`config.mk`:
```
export PLATFORM = ihp-sg13g2
export DESIGN_NAME = pio_mailbox_responder
export DESIGN_NICKNAME = d
export VERILOG_FILES = /design/src/rtl/pio_mailbox_responder.sv
export SDC_FILE = /design/constraint.sdc
export NUM_CORES = 1
export LEC_CHECK = 0
export BUFFER_PORTS_ARGS = -buffer_cell sg13g2_buf_4
export CORE_UTILIZATION = 50
export DETAILED_ROUTE_END_ITERATION = 16
export PLACE_DENSITY_LB_ADDON = 0.12
export SYNTH_ARGS = -nofsm -noshare
export SYNTH_HDL_FRONTEND = slang
export SYNTH_SLANG_ARGS = --single-unit
```
`constraint.sdc`:
```
create_clock -name clk -period 3.2 [get_ports clk]
set_clock_uncertainty 0.2 [all_clocks]
set_input_delay 0.64 -clock clk [delete_from_list [all_inputs] [get_ports clk]]
set_output_delay 0.64 -clock clk [all_outputs]
set_load 0.01 [all_outputs]
```
`src/rtl/pio_mailbox_responder.sv`:
```
// pio_mailbox_responder: host PIO mailbox command responder; define PIO_MBOX_SEQ_EN for the response sequence counter
module pio_mailbox_responder #(
  parameter int NREGS       = 8,
  parameter int SYNC_STAGES = 2
) (
  input  logic        clk,
  input  logic        reset,
  input  logic [31:0] cmd_word,
  output logic [31:0] resp_word,
  input  logic [15:0] sw_in,
  output logic [15:0] out_a,
  output logic [15:0] out_b,
  output logic        busy
);
  typedef enum logic [1:0] {IDLE, SETTLE, EXEC, RESPOND} state_t;
  localparam int AW = $clog2(NREGS);
  localparam logic [11:0] NREGS_A = 12'(NREGS);
  state_t state_q, state_d;
  logic [SYNC_STAGES-1:0] tog_sync_q, tog_sync_d;
  logic [SYNC_STAGES-1:0][15:0] sw_sync_q, sw_sync_d;
  logic [31:0] snap_q, snap_d, cmd_q, cmd_d, resp_q, resp_d;
  logic [NREGS-1:0][15:0] regs_q, regs_d;
  logic [15:0] result_q, result_d, result_n, cur, upd, data, sw_s;
  logic [1:0] status_q, status_d, status_n;
  logic last_tog_q, last_tog_d, tog_s, addr_ok, reg_op, wr;
  logic [2:0] op;
  logic [11:0] addr;
  logic [AW-1:0] idx;
  logic [7:0] seq_d;
  assign tog_sync_d = {tog_sync_q[SYNC_STAGES-2:0], cmd_word[31]};
  assign sw_sync_d = {sw_sync_q[SYNC_STAGES-2:0], sw_in};
  assign tog_s = tog_sync_q[SYNC_STAGES-1];
  assign sw_s = sw_sync_q[SYNC_STAGES-1];
  assign op = cmd_q[30:28];
  assign addr = cmd_q[27:16];
  assign data = cmd_q[15:0];
  assign idx = addr[AW-1:0];
  assign addr_ok = addr < NREGS_A;
  assign cur = regs_q[idx];
  assign reg_op = op >= 3'd1 && op <= 3'd5;
  assign wr = reg_op && op != 3'd2 && addr_ok;
  assign upd = op == 3'd1 ? data : op == 3'd3 ? (cur | data) : op == 3'd4 ? (cur & ~data) : cur + data;
  assign status_n = op == 3'd7 ? 2'b01 : (reg_op && !addr_ok) ? 2'b10 : 2'b00;
  assign result_n = status_n != 2'b00 ? 16'h0 : op == 3'd6 ? sw_s : op == 3'd2 ? cur : op == 3'd0 ? 16'h0 : upd;
`ifdef PIO_MBOX_SEQ_EN
  logic [7:0] seq_q;
  assign seq_d = state_q == RESPOND ? seq_q + 8'd1 : seq_q;
  always_ff @(posedge clk)
    seq_q <= reset ? 8'd0 : seq_d;
`else
  assign seq_d = 8'd0;
`endif
  always_comb begin
    state_d = state_q;
    snap_d = snap_q;
    cmd_d = cmd_q;
    last_tog_d = last_tog_q;
    regs_d = regs_q;
    status_d = status_q;
    result_d = result_q;
    resp_d = resp_q;
    case (state_q)
      IDLE: begin
        snap_d = tog_s != last_tog_q ? cmd_word : snap_q;
        state_d = tog_s != last_tog_q ? SETTLE : IDLE;
      end
      SETTLE: begin
        snap_d = cmd_word;
        if (cmd_word == snap_q) begin
          cmd_d = snap_q;
          state_d = snap_q[31] == last_tog_q ? IDLE : EXEC;
        end
      end
      EXEC: begin
        status_d = status_n;
        result_d = result_n;
        if (wr) regs_d[idx] = upd;
        state_d = RESPOND;
      end
      default: begin
        resp_d = {cmd_q[31], status_q, 5'b0, seq_d, result_q};
        last_tog_d = cmd_q[31];
        state_d = IDLE;
      end
    endcase
  end
  always_ff @(posedge clk) begin
    if (reset) begin
      state_q <= IDLE;
      tog_sync_q <= '0;
      sw_sync_q <= '0;
      snap_q <= '0;
      cmd_q <= '0;
      resp_q <= '0;
      regs_q <= '0;
      status_q <= '0;
      result_q <= '0;
      last_tog_q <= 1'b0;
    end else begin
      state_q <= state_d;
      tog_sync_q <= tog_sync_d;
      sw_sync_q <= sw_sync_d;
      snap_q <= snap_d;
      cmd_q <= cmd_d;
      resp_q <= resp_d;
      regs_q <= regs_d;
      status_q <= status_d;
      result_q <= result_d;
      last_tog_q <= last_tog_d;
    end
  end
  assign resp_word = resp_q;
  assign out_a = regs_q[0];
  assign out_b = regs_q[1];
  assign busy = state_q != IDLE;
endmodule
```
==> results.py, run 1 <==
metrics = {
    "synthesis": {
        "synth_top_area_cell": "dfrbpq_1",
        "netlist_top_cells_count": "nand2_1, dfrbpq_1, a21oi_1",
        "ys_warn_count": 1,
        "synth_top_area_frac": 0.482,
        "ys_ff_latch": 265,
        "ys_types": 35,
        "yosysMostFrequentCell": "nand2_1",
        "ys_seq_area_frac": 0.482,
        "synthCells": 1760,
        "synthTopCellsByArea": "dfrbpq_1, nand2_1, a21oi_1",
        "ys.flop_type": "dfrbpq_1",
        "avgSynthCellArea_um2": 15.3,
        "synthesis.area_mm2": 0.0269,
    },
    "drt": {
        "wl_metal2_um": 29600,
        "wl_per_cell_um": 27.7,
        "vias_per_cell": 5.94,
        "vias": 12878,
        "drtPass1Iterations": 5,
        "route.metal3.wl_um": 28000,
        "drt-total-wl_um": 60100,
        "drt_iter0_drc": 697,
        "dr_wl_metal4_um": 2480,
        "post-route-drc-count": 0,
        "postRouteAntennaNets": 0,
    },
    "power_and_ir_drop": {
        "clockPowerShare": 0.395,
        "power_density_mw_per_mm2": 244,
        "p_int_mw": 6.67,
        "net-switching-power_mw": 1.18,
        "p_seq_frac": 0.580,
        "cellLeakagePower_nw": 1490,
        "peakVddDrop_mv": 4.62,
        "switching_share": 0.151,
        "pwr-share-comb": 0.024,
    },
    "setup_path": {
        "max_stage_delay_ps": 260,
        "critical-path-slowest-cell": "a221oi_1",
        "cp-start-kind": "register",
        "ff2ff_setup_slack_ps": 240,
        "required_ps": 3180,
        "reg2reg_to": "out_b[12]$_SDFFE_PP0P_",
        "cp_cell_sequence": "buf_2, mux2_1, a21o_1, a221oi_1, a221oi_1, buf_1, or3_1, a221oi_1, or4_1, nand3_1, a22oi_1, buf_1, nand3_1, a21oi_1",
        "crit_path_end_kind": "register",
        "crit_path_frequent_cell": "a221oi_1",
        "cp_data_arrival_time_ps": 2940,
        "rr_worst_depth": 14,
        "cp_max_fo": 8,
        "worstReg2RegStart": "cmd_q[18]$_SDFFE_PP0P_",
        "crit_type": "register to register",
    },
    "min_path": {
        "min_path_type": "register to register",
        "min_from": "sw_sync_d[25]$_SDFF_PP0_",
        "hold_end": "sw_s[9]$_SDFF_PP0_",
        "min_delay_path_depth": 1,
    },
    "finish": {
        "area_delta_synth_final_pct": 19.4,
        "diodes": 0,
        "post_route_cells_drive_above_1_share": 0.0830,
        "nNetsFinal": 2213,
        "n_fill_cell": 2852,
        "seqCellArea_mm2": 0.0130,
        "multi_input_comb_area_mm2": 0.0121,
    },
    "placed_design": {
        "place.detailed.hpwl_um": 47100,
        "dp_slack_ps": 132,
        "gp_congestion": 0.527,
        "port_buffers": 101,
    },
    "status": {
        "status": "finished clean",
    },
    "clock_tree": {
        "clock-sinks": 265,
        "cts_tree": "done",
        "clk_latency_ps": 310,
        "cts-root-buf": "buf_8",
        "cts_buffer_depth": 3,
        "h-tree-depth": 3,
        "clkTransAtPathRegs_ps": 30,
        "cts_buffers": 43,
    },
    "sta": {
        "final_hold_viol_count": 0,
        "fmax_mhz": 338,
        "worstMarginPinSlew_ps": 543,
        "drv_slew": 0,
        "rsz0062_at_grt": "false",
        "fin_crit_sh": 0.925,
        "fin_crit_ps": 2960,
        "drv_fanout": 0,
        "finalSetupTns_ps": 0,
        "setup_viol": 0,
        "relSlewSlack": 0.784,
        "setup_ws_ps": 241,
    },
    "global_route": {
        "grt_pass1_vias": 13122,
        "track_usage": 0.109,
        "grt_antenna_before_repair": 0,
        "overflow": 0,
        "grt_pass1_wl_um": 92400,
        "grt_max_degree": 9,
    },
    "floorplanning": {
        "die_h_um": 267,
        "tap_cells": 0,
        "rows": 61,
        "die_area_mm2": 0.0714,
        "initial_core_util": 0.504,
        "die_w_um": 267,
        "core_mm2": 0.0535,
        "io_pins": 115,
    },
    "run": {
        "drv_cap": 0,
    },
}
## what timing repair did
action,CTS,global route
gates resized for setup,0,8
setup buffers,0,2
hold buffers,0,0
setup endpoints to repair,0,25
## cell type report
type / instances / area share
flip-flops and latches: 265 / 0.404
multi-input cells: 1263 / 0.375
repair buffers: 278 / 0.0879
clock buffers: 50 / 0.0644
tie cells: 278 / 0.0627
inverters: 34 / 0.00581
clock inverters: 1 / 0.000169
## critical path, delay by kind of cell, from the launching register on
kind	cells	cell delay, ps
buf+inv	3	540
simple gates	4	600
mux	1	180
flops	1	240
compound gates	6	1070
## cell usage in the layout (no fill, tap or decap)
cell type / synthesis / routed
a21o_1: 25 / 25
a21oi_1: 230 / 230
a21oi_2: 1 / 1
a221oi_1: 26 / 26
a22oi_1: 21 / 21
and2_1: 37 / 37
and3_1: 6 / 6
and4_1: 1 / 1
buf_1: 164 / 153
buf_16: 4 / 41
buf_2: 19 / 21
buf_4: 7 / 102
buf_8: 2 / 11
dfrbpq_1: 265 / 263
dfrbpq_2: 0 / 2
inv_1: 33 / 34
inv_2: 1 / 1
mux2_1: 32 / 31
mux2_2: 0 / 1
mux4_1: 19 / 19
nand2_1: 388 / 388
nand2b_1: 57 / 57
nand3_1: 51 / 51
nand3b_1: 12 / 12
nand4_1: 13 / 13
nor2_1: 100 / 100
nor2b_1: 48 / 48
nor3_1: 30 / 30
nor4_1: 10 / 10
o21ai_1: 97 / 97
or2_1: 10 / 10
or3_1: 3 / 3
or4_1: 3 / 3
tiehi: 1 / 265
tielo: 1 / 13
xnor2_1: 40 / 40
xor2_1: 3 / 3
## power groups by stage
stage          sequential, mW  clock, mW  combinational [mW]
2_1_floorplan            4.58          0               0.118
3_3_place_gp             4.59          0               0.182
3_5_place_dp             4.59          0               0.183
4_1_cts                  4.56       3.12               0.184
5_1_grt                  4.56       3.24               0.216
6_report                 4.56       3.11               0.190
## stage by stage
step / utilization / hold slack [ps] / std cells / instance area, µm² / total power [mW]
4_1_cts: 0.601 / 56.1 / 2167 / 32100 / 7.86
6_report: 0.602 / 56.0 / 2169 / 32200 / 7.85
3_3_place_gp: 0.562 / 47.5 / 2116 / 30100 / 4.78
5_1_grt: 0.602 / 63.8 / 2169 / 32200 / 8.01
3_5_place_dp: 0.562 / 48.9 / 2116 / 30100 / 4.78
2_1_floorplan: - / 46.4 / 2036 / 28900 / 4.70
## state kept, by name, indices dropped and copies added, names as in the netlist
| name | flops |
|---|---|
| regs_q | 96 |
| cmd_q | 32 |
| snap_q | 32 |
| resp_word | 18 |
| out_a | 16 |
| out_b | 16 |
| result_q | 16 |
| sw_s | 16 |
| sw_sync_d | 16 |
| state_q | 2 |
| status_q | 2 |
| tog_sync_q | 2 |
| last_tog_q | 1 |
## logic make-up (layout without fill, tap and decap cells)
family                 count (synthesis)  count (layout)  synth area share
multiplexers                          51              51            0.0484
buffers and inverters                230             363            0.0698
XOR/XNOR                              43              43            0.0232
AND/OR/NAND/NOR                      769             769             0.231
AO/OA/AOI/OAI                        400             400             0.145
flip-flops                           265             265             0.482
other                                  2             278          0.000539
## worst max path at each step
stage | start | end | slack (ps) | depth (start not counted)
2_1_floorplan | cmd_q[18]$_SDFFE_PP0P_ | result_q[14]$_SDFFE_PP0P_ | 670 | 16
3_3_place_gp | cmd_q[18]$_SDFFE_PP0P_ | out_b[14]$_SDFFE_PP0P_ | 170 | 17
3_5_place_dp | cmd_q[18]$_SDFFE_PP0P_ | out_b[14]$_SDFFE_PP0P_ | 130 | 17
4_1_cts | cmd_q[18]$_SDFFE_PP0P_ | out_b[14]$_SDFFE_PP0P_ | 100 | 17
5_1_grt | cmd_q[16]$_SDFFE_PP0P_ | out_a[14]$_SDFFE_PP0P_ | 40 | 14
6_report | cmd_q[18]$_SDFFE_PP0P_ | out_b[12]$_SDFFE_PP0P_ | 240 | 14
## layer usage
| layer | GRT usage | share of wire |
|---|---|---|
| Metal2 | 0.257 | 0.49 |
| Metal3 | 0.184 | 0.47 |
| Metal4 | 0.00330 | 0.041 |
| Metal5 | 0 | 0.00047 |
Note: power is estimated with default switching activity, not from simulation.
==> run 2, diff against run 1 <==
Clock period 3.2 ns to 3.24 ns, I/O delays scaled along.
==> results.py, run 2 (synthesized netlist as in run 1, its figures left out) <==
metrics = {
    "finish": {
        "post_route_cells_drive_above_1_share": 0.0814,
        "seqCellArea_mm2": 0.0130,
        "largestRegisters": "regs_q (96), cmd_q (32), snap_q (32)",
        "top_register": "regs_q",
        "final_cell_mix": "nand2_1, dfrbpq_1, tiehi, a21oi_1, buf_1",
        "multi_input_comb_area_mm2": 0.0121,
        "diodes": 0,
        "area_delta_synth_final_pct": 19.6,
        "n_fill_cell": 2878,
        "largest_register_ffs": 96,
        "layout_commonest_cell": "nand2_1",
        "nNetsFinal": 2219,
    },
    "global_route": {
        "grt_antenna_before_repair": 0,
        "use_metal4": 0.00216,
        "grt_max_degree": 9,
        "metal3_usage": 0.181,
        "overflow": 0,
        "grt_pass1_vias": 13078,
        "grt_pass1_wl_um": 92800,
        "grtUsagemetal2": 0.265,
        "track_usage": 0.110,
        "busiest_layer": "Metal2",
    },
    "sta": {
        "fmax_mhz": 324,
        "finalSetupTns_ps": 0,
        "fin_crit_ps": 3090,
        "worstMarginPinSlew_ps": 454,
        "drv_slew": 0,
        "fin_crit_sh": 0.954,
        "setup_viol": 0,
        "relSlewSlack": 0.819,
        "final_hold_viol_count": 0,
        "drv_fanout": 0,
    },
    "run": {
        "drv_cap": 0,
    },
    "placed_design": {
        "place.detailed.hpwl_um": 47100,
        "port_buffers": 101,
        "gp_congestion": 0.520,
    },
    "setup_path": {
        "crit_type": "register to register",
        "cp_max_fo": 8,
        "cp-start-kind": "register",
        "max_stage_delay_ps": 290,
        "cp_cell_sequence": "buf_4, mux2_1, mux4_1, and2_1, a221oi_1, a221oi_1, buf_1, or3_1, a221oi_1, nor3_1, o21ai_1, mux2_1, buf_1, o21ai_1, and2_1",
        "critical-path-slowest-cell": "dfrbpq_1",
        "crit_path_frequent_cell": "a221oi_1",
        "cp_data_arrival_time_ps": 3090,
        "required_ps": 3240,
        "crit_path_end_kind": "register",
    },
    "status": {
        "status": "finished clean",
    },
    "power_and_ir_drop": {
        "power_density_mw_per_mm2": 240,
        "peakVddDrop_mv": 13.9,
        "power_mw": 7.75,
        "cellLeakagePower_nw": 1490,
    },
    "clock_tree": {
        "cts-root-buf": "buf_8",
        "cts_buffer_depth": 3,
        "cts_tree": "done",
        "clkTransAtPathRegs_ps": 30,
        "clock-sinks": 265,
        "clk_latency_ps": 320,
        "h-tree-depth": 3,
        "cts_buffers": 43,
    },
    "floorplanning": {
        "tap_cells": 0,
        "die_w_um": 267,
        "io_pins": 115,
        "core_mm2": 0.0535,
        "die_area_mm2": 0.0714,
        "initial_core_util": 0.504,
        "rows": 61,
        "die_h_um": 267,
    },
    "drt": {
        "drtPass1Iterations": 4,
        "post-route-drc-count": 0,
        "drt_iter0_drc": 769,
        "drt-total-wl_um": 60300,
        "postRouteAntennaNets": 0,
        "vias_per_cell": 5.94,
        "vias": 12910,
        "wl_per_cell_um": 27.7,
    },
    "min_path": {
        "min_path_type": "register to register",
    },
}
==> run 2: cell types whose count changed in the layout (fill, tap and decap cells not counted), moves of 2 or more <==
cell	before	now
buf_1	153	160
buf_2	21	18
dfrbpq_1	263	265
dfrbpq_2	2	0
==> run 2: repair_timing <==
item                                    in CTS  in global routing
hold buffers                                 0                  0
endpoints found under the setup margin       0                 44
setup buffers                                0                  3
gates resized for setup                      0                  5
==> run 2: metrics by stage <==
stage | std cells | cell area [µm²] | worst slack [ps] | hold slack [ps] | utilization
3_5_place_dp | 2121 | 30100 | 108 | 48.6 | 0.563
6_report | 2175 | 32200 | 151 | 54.5 | 0.603
5_1_grt | 2175 | 32200 | -22.5 | 57.3 | 0.603
2_1_floorplan | 2036 | 28900 | 707 | 46.4 | -
3_3_place_gp | 2121 | 30100 | 209 | 49.2 | 0.563
4_1_cts | 2172 | 32200 | 80.0 | 56.0 | 0.602
==> run 2: final timing paths <==
check | from | to | slack, ps | cells past startpoint
setup reg to reg | cmd_q[18]$_SDFFE_PP0P_ | out_b[14]$_SDFFE_PP0P_ | 150 | 15
hold / removal | sw_sync_d[29]$_SDFF_PP0_ | sw_s[13]$_SDFF_PP0_ | 50 | 1
setup / recovery | cmd_q[18]$_SDFFE_PP0P_ | out_b[14]$_SDFFE_PP0P_ | 150 | 15
hold reg to reg | sw_sync_d[29]$_SDFF_PP0_ | sw_s[13]$_SDFF_PP0_ | 50 | 1
==> run 2: area by class of cell <==
cell class | instances | share of cell area
Clock buffer | 50 | 0.0643
Clock inverter | 1 | 0.000169
Inverter | 34 | 0.00580
Timing Repair Buffer | 284 | 0.0897
Tie cell | 278 | 0.0626
Sequential cell | 265 | 0.403
Multi-Input combinational cell | 1263 | 0.375
==> run 2: per-layer routing <==
| layer | wire length, µm | part of all wire |
|---|---|---|
| Metal2 | 30500 | 0.51 |
| Metal3 | 27500 | 0.46 |
| Metal4 | 2300 | 0.038 |
| Metal5 | 0 | 0 |
==> run 2: worst max-delay path, delay by kind of cell (launching register included) <==
kind | cells | cell delay [ps]
muxes | 3 | 660
buffers and inverters | 3 | 510
DFF | 1 | 290
and+or+nand+nor | 4 | 550
AOI/OAI and AO/OA | 5 | 770
==> run 2: report_power, final <==
part | internal, mW | switching [mW] | total, mW
clock network | 2.03 | 1.02 | 3.06
logic | 0.0708 | 0.118 | 0.189
registers | 4.48 | 0.0206 | 4.50
total | 6.59 | 1.16 | 7.75
==> run 3, diff against run 2 <==
Settings changed: CTS_CLUSTER_DIAMETER set to 200.
Clock period 3.24 ns to 3.16 ns, I/O delays scaled along.
==> results.py, run 3 (synthesized netlist as in run 1, its figures left out) <==
metrics = {
    "status": {
        "status": "finished clean",
    },
    "placed_design": {
        "dp.cells": 2125,
        "place.detailed.hpwl_um": 47000,
        "port_buffers": 101,
        "gp_congestion": 0.530,
        "place_area_mm2": 0.0302,
    },
    "floorplanning": {
        "die_area_mm2": 0.0714,
        "die_h_um": 267,
        "core_mm2": 0.0535,
        "io_pins": 115,
        "die_w_um": 267,
        "initial_core_util": 0.504,
        "tap_cells": 0,
        "rows": 61,
    },
    "finish": {
        "layout_commonest_cell": "nand2_1",
        "largestRegisters": "regs_q (96), cmd_q (32), snap_q (32)",
        "final_cell_mix": "nand2_1, dfrbpq_1, tiehi, a21oi_1, buf_1",
        "fin_util": 0.605,
        "area_delta_synth_final_pct": 20.1,
        "diodes": 0,
        "seqCellArea_mm2": 0.0130,
        "final_area_mm2": 0.0324,
        "multi_input_comb_area_mm2": 0.0121,
        "post_route_cells_drive_above_1_share": 0.0852,
        "n_fill_cell": 2851,
        "final_cell_count_no_fill": 2183,
        "top_register": "regs_q",
        "nNetsFinal": 2227,
        "largest_register_ffs": 96,
    },
    "sta": {
        "setup_viol": 0,
        "final_hold_viol_count": 0,
        "fin_crit_sh": 0.935,
        "fmax_mhz": 338,
        "drv_slew": 0,
        "drv_fanout": 0,
        "relSlewSlack": 0.801,
        "worstMarginPinSlew_ps": 499,
        "fin_crit_ps": 2960,
    },
    "setup_path": {
        "required_ps": 3140,
        "startpoint": "cmd_q[18]$_SDFFE_PP0P_",
        "crit_path_end_kind": "register",
        "cp-start-kind": "register",
        "cp_max_fo": 8,
        "worstReg2RegStart": "cmd_q[18]$_SDFFE_PP0P_",
        "cp_data_arrival_time_ps": 2930,
        "crit_type": "register to register",
    },
    "min_path": {
        "min_path_type": "register to register",
        "min_from": "sw_sync_d[22]$_SDFF_PP0_",
    },
    "global_route": {
        "grt_pass1_wl_um": 92700,
        "grt_pass1_vias": 12975,
        "track_usage": 0.109,
        "overflow": 0,
        "grt_antenna_before_repair": 0,
        "grt_max_degree": 9,
    },
    "power_and_ir_drop": {
        "peakVddDrop_mv": 7.91,
        "cellLeakagePower_nw": 1480,
        "power_density_mw_per_mm2": 245,
        "power_mw": 7.94,
    },
    "drt": {
        "wl_per_cell_um": 27.5,
        "drtPass1Iterations": 4,
        "vias_per_cell": 5.89,
        "drt-total-wl_um": 60000,
        "postRouteAntennaNets": 0,
        "post-route-drc-count": 0,
        "vias": 12861,
        "drt_iter0_drc": 622,
    },
    "clock_tree": {
        "clk_latency_ps": 310,
        "h-tree-depth": 3,
        "clkTransAtPathRegs_ps": 30,
        "cts_buffers": 43,
        "clock-sinks": 265,
        "cts_tree": "done",
        "cts-root-buf": "buf_8",
        "hold_buffers": 0,
        "cts_buffer_depth": 3,
    },
    "run": {
        "drv_cap": 0,
    },
}
-- run 3: layout make-up --
| class | instances | share of cell area |
|---|---|---|
| sequential | 265 | 0.401 |
| clock buffer | 50 | 0.0640 |
| tie | 278 | 0.0623 |
| inverter | 34 | 0.00578 |
| timing repair buffer | 292 | 0.0935 |
| multi-input combinational | 1263 | 0.373 |
| clock inverter | 1 | 0.000168 |
-- run 3: critical path: stages (launching register included) --
cell	delay, ps
dfrbpq_1	230
buf_8	120
buf_2	120
buf_1	130
nor2b_1	90
a221oi_1	190
o21ai_1	170
and2_1	130
or3_1	190
or3_1	180
a221oi_1	230
nor3_1	120
o21ai_1	150
buf_1	110
xnor2_1	150
a21oi_2	110
buf_8	130
a21oi_1	70
-- run 3: layer usage --
layer	share of wire	routed length [µm]	global-route usage
Metal5	0	0	0
Metal3	0.46	27700	0.181
Metal2	0.50	30200	0.261
Metal4	0.034	2050	0.00252
-- run 3: through the flow --
| step | setup WS [ps] | TNS, ps | hold slack [ps] |
|---|---|---|---|
| 2_1_floorplan | 627 | 0 | 46.4 |
| 3_3_place_gp | 221 | 0 | 48.8 |
| 3_5_place_dp | 155 | 0 | 48.6 |
| 4_1_cts | 129 | 0 | 55.5 |
| 5_1_grt | -17.2 | -48.7 | 58.5 |
| 6_report | 205 | 0 | 54.0 |
-- run 3: power by group --
| group | internal [mW] | switching (mW) |
|---|---|---|
| Sequential | 4.59 | 0.0208 |
| Clock | 2.09 | 1.05 |
| Combinational | 0.0722 | 0.119 |
-- run 3: what timing repair did --
action	CTS	global route
setup buffers	0	7
resized for setup	0	8
setup endpoints to repair	0	38
-- run 3: path summary, 6_finish.rpt --
kind / to / slack [ps] / cells after the start
hold / removal: sw_s[6]$_SDFF_PP0_ / 50 / 1
setup / recovery: out_b[13]$_SDFFE_PP0P_ / 200 / 17
hold reg to reg: sw_s[6]$_SDFF_PP0_ / 50 / 1
setup reg to reg: out_b[13]$_SDFFE_PP0P_ / 200 / 17
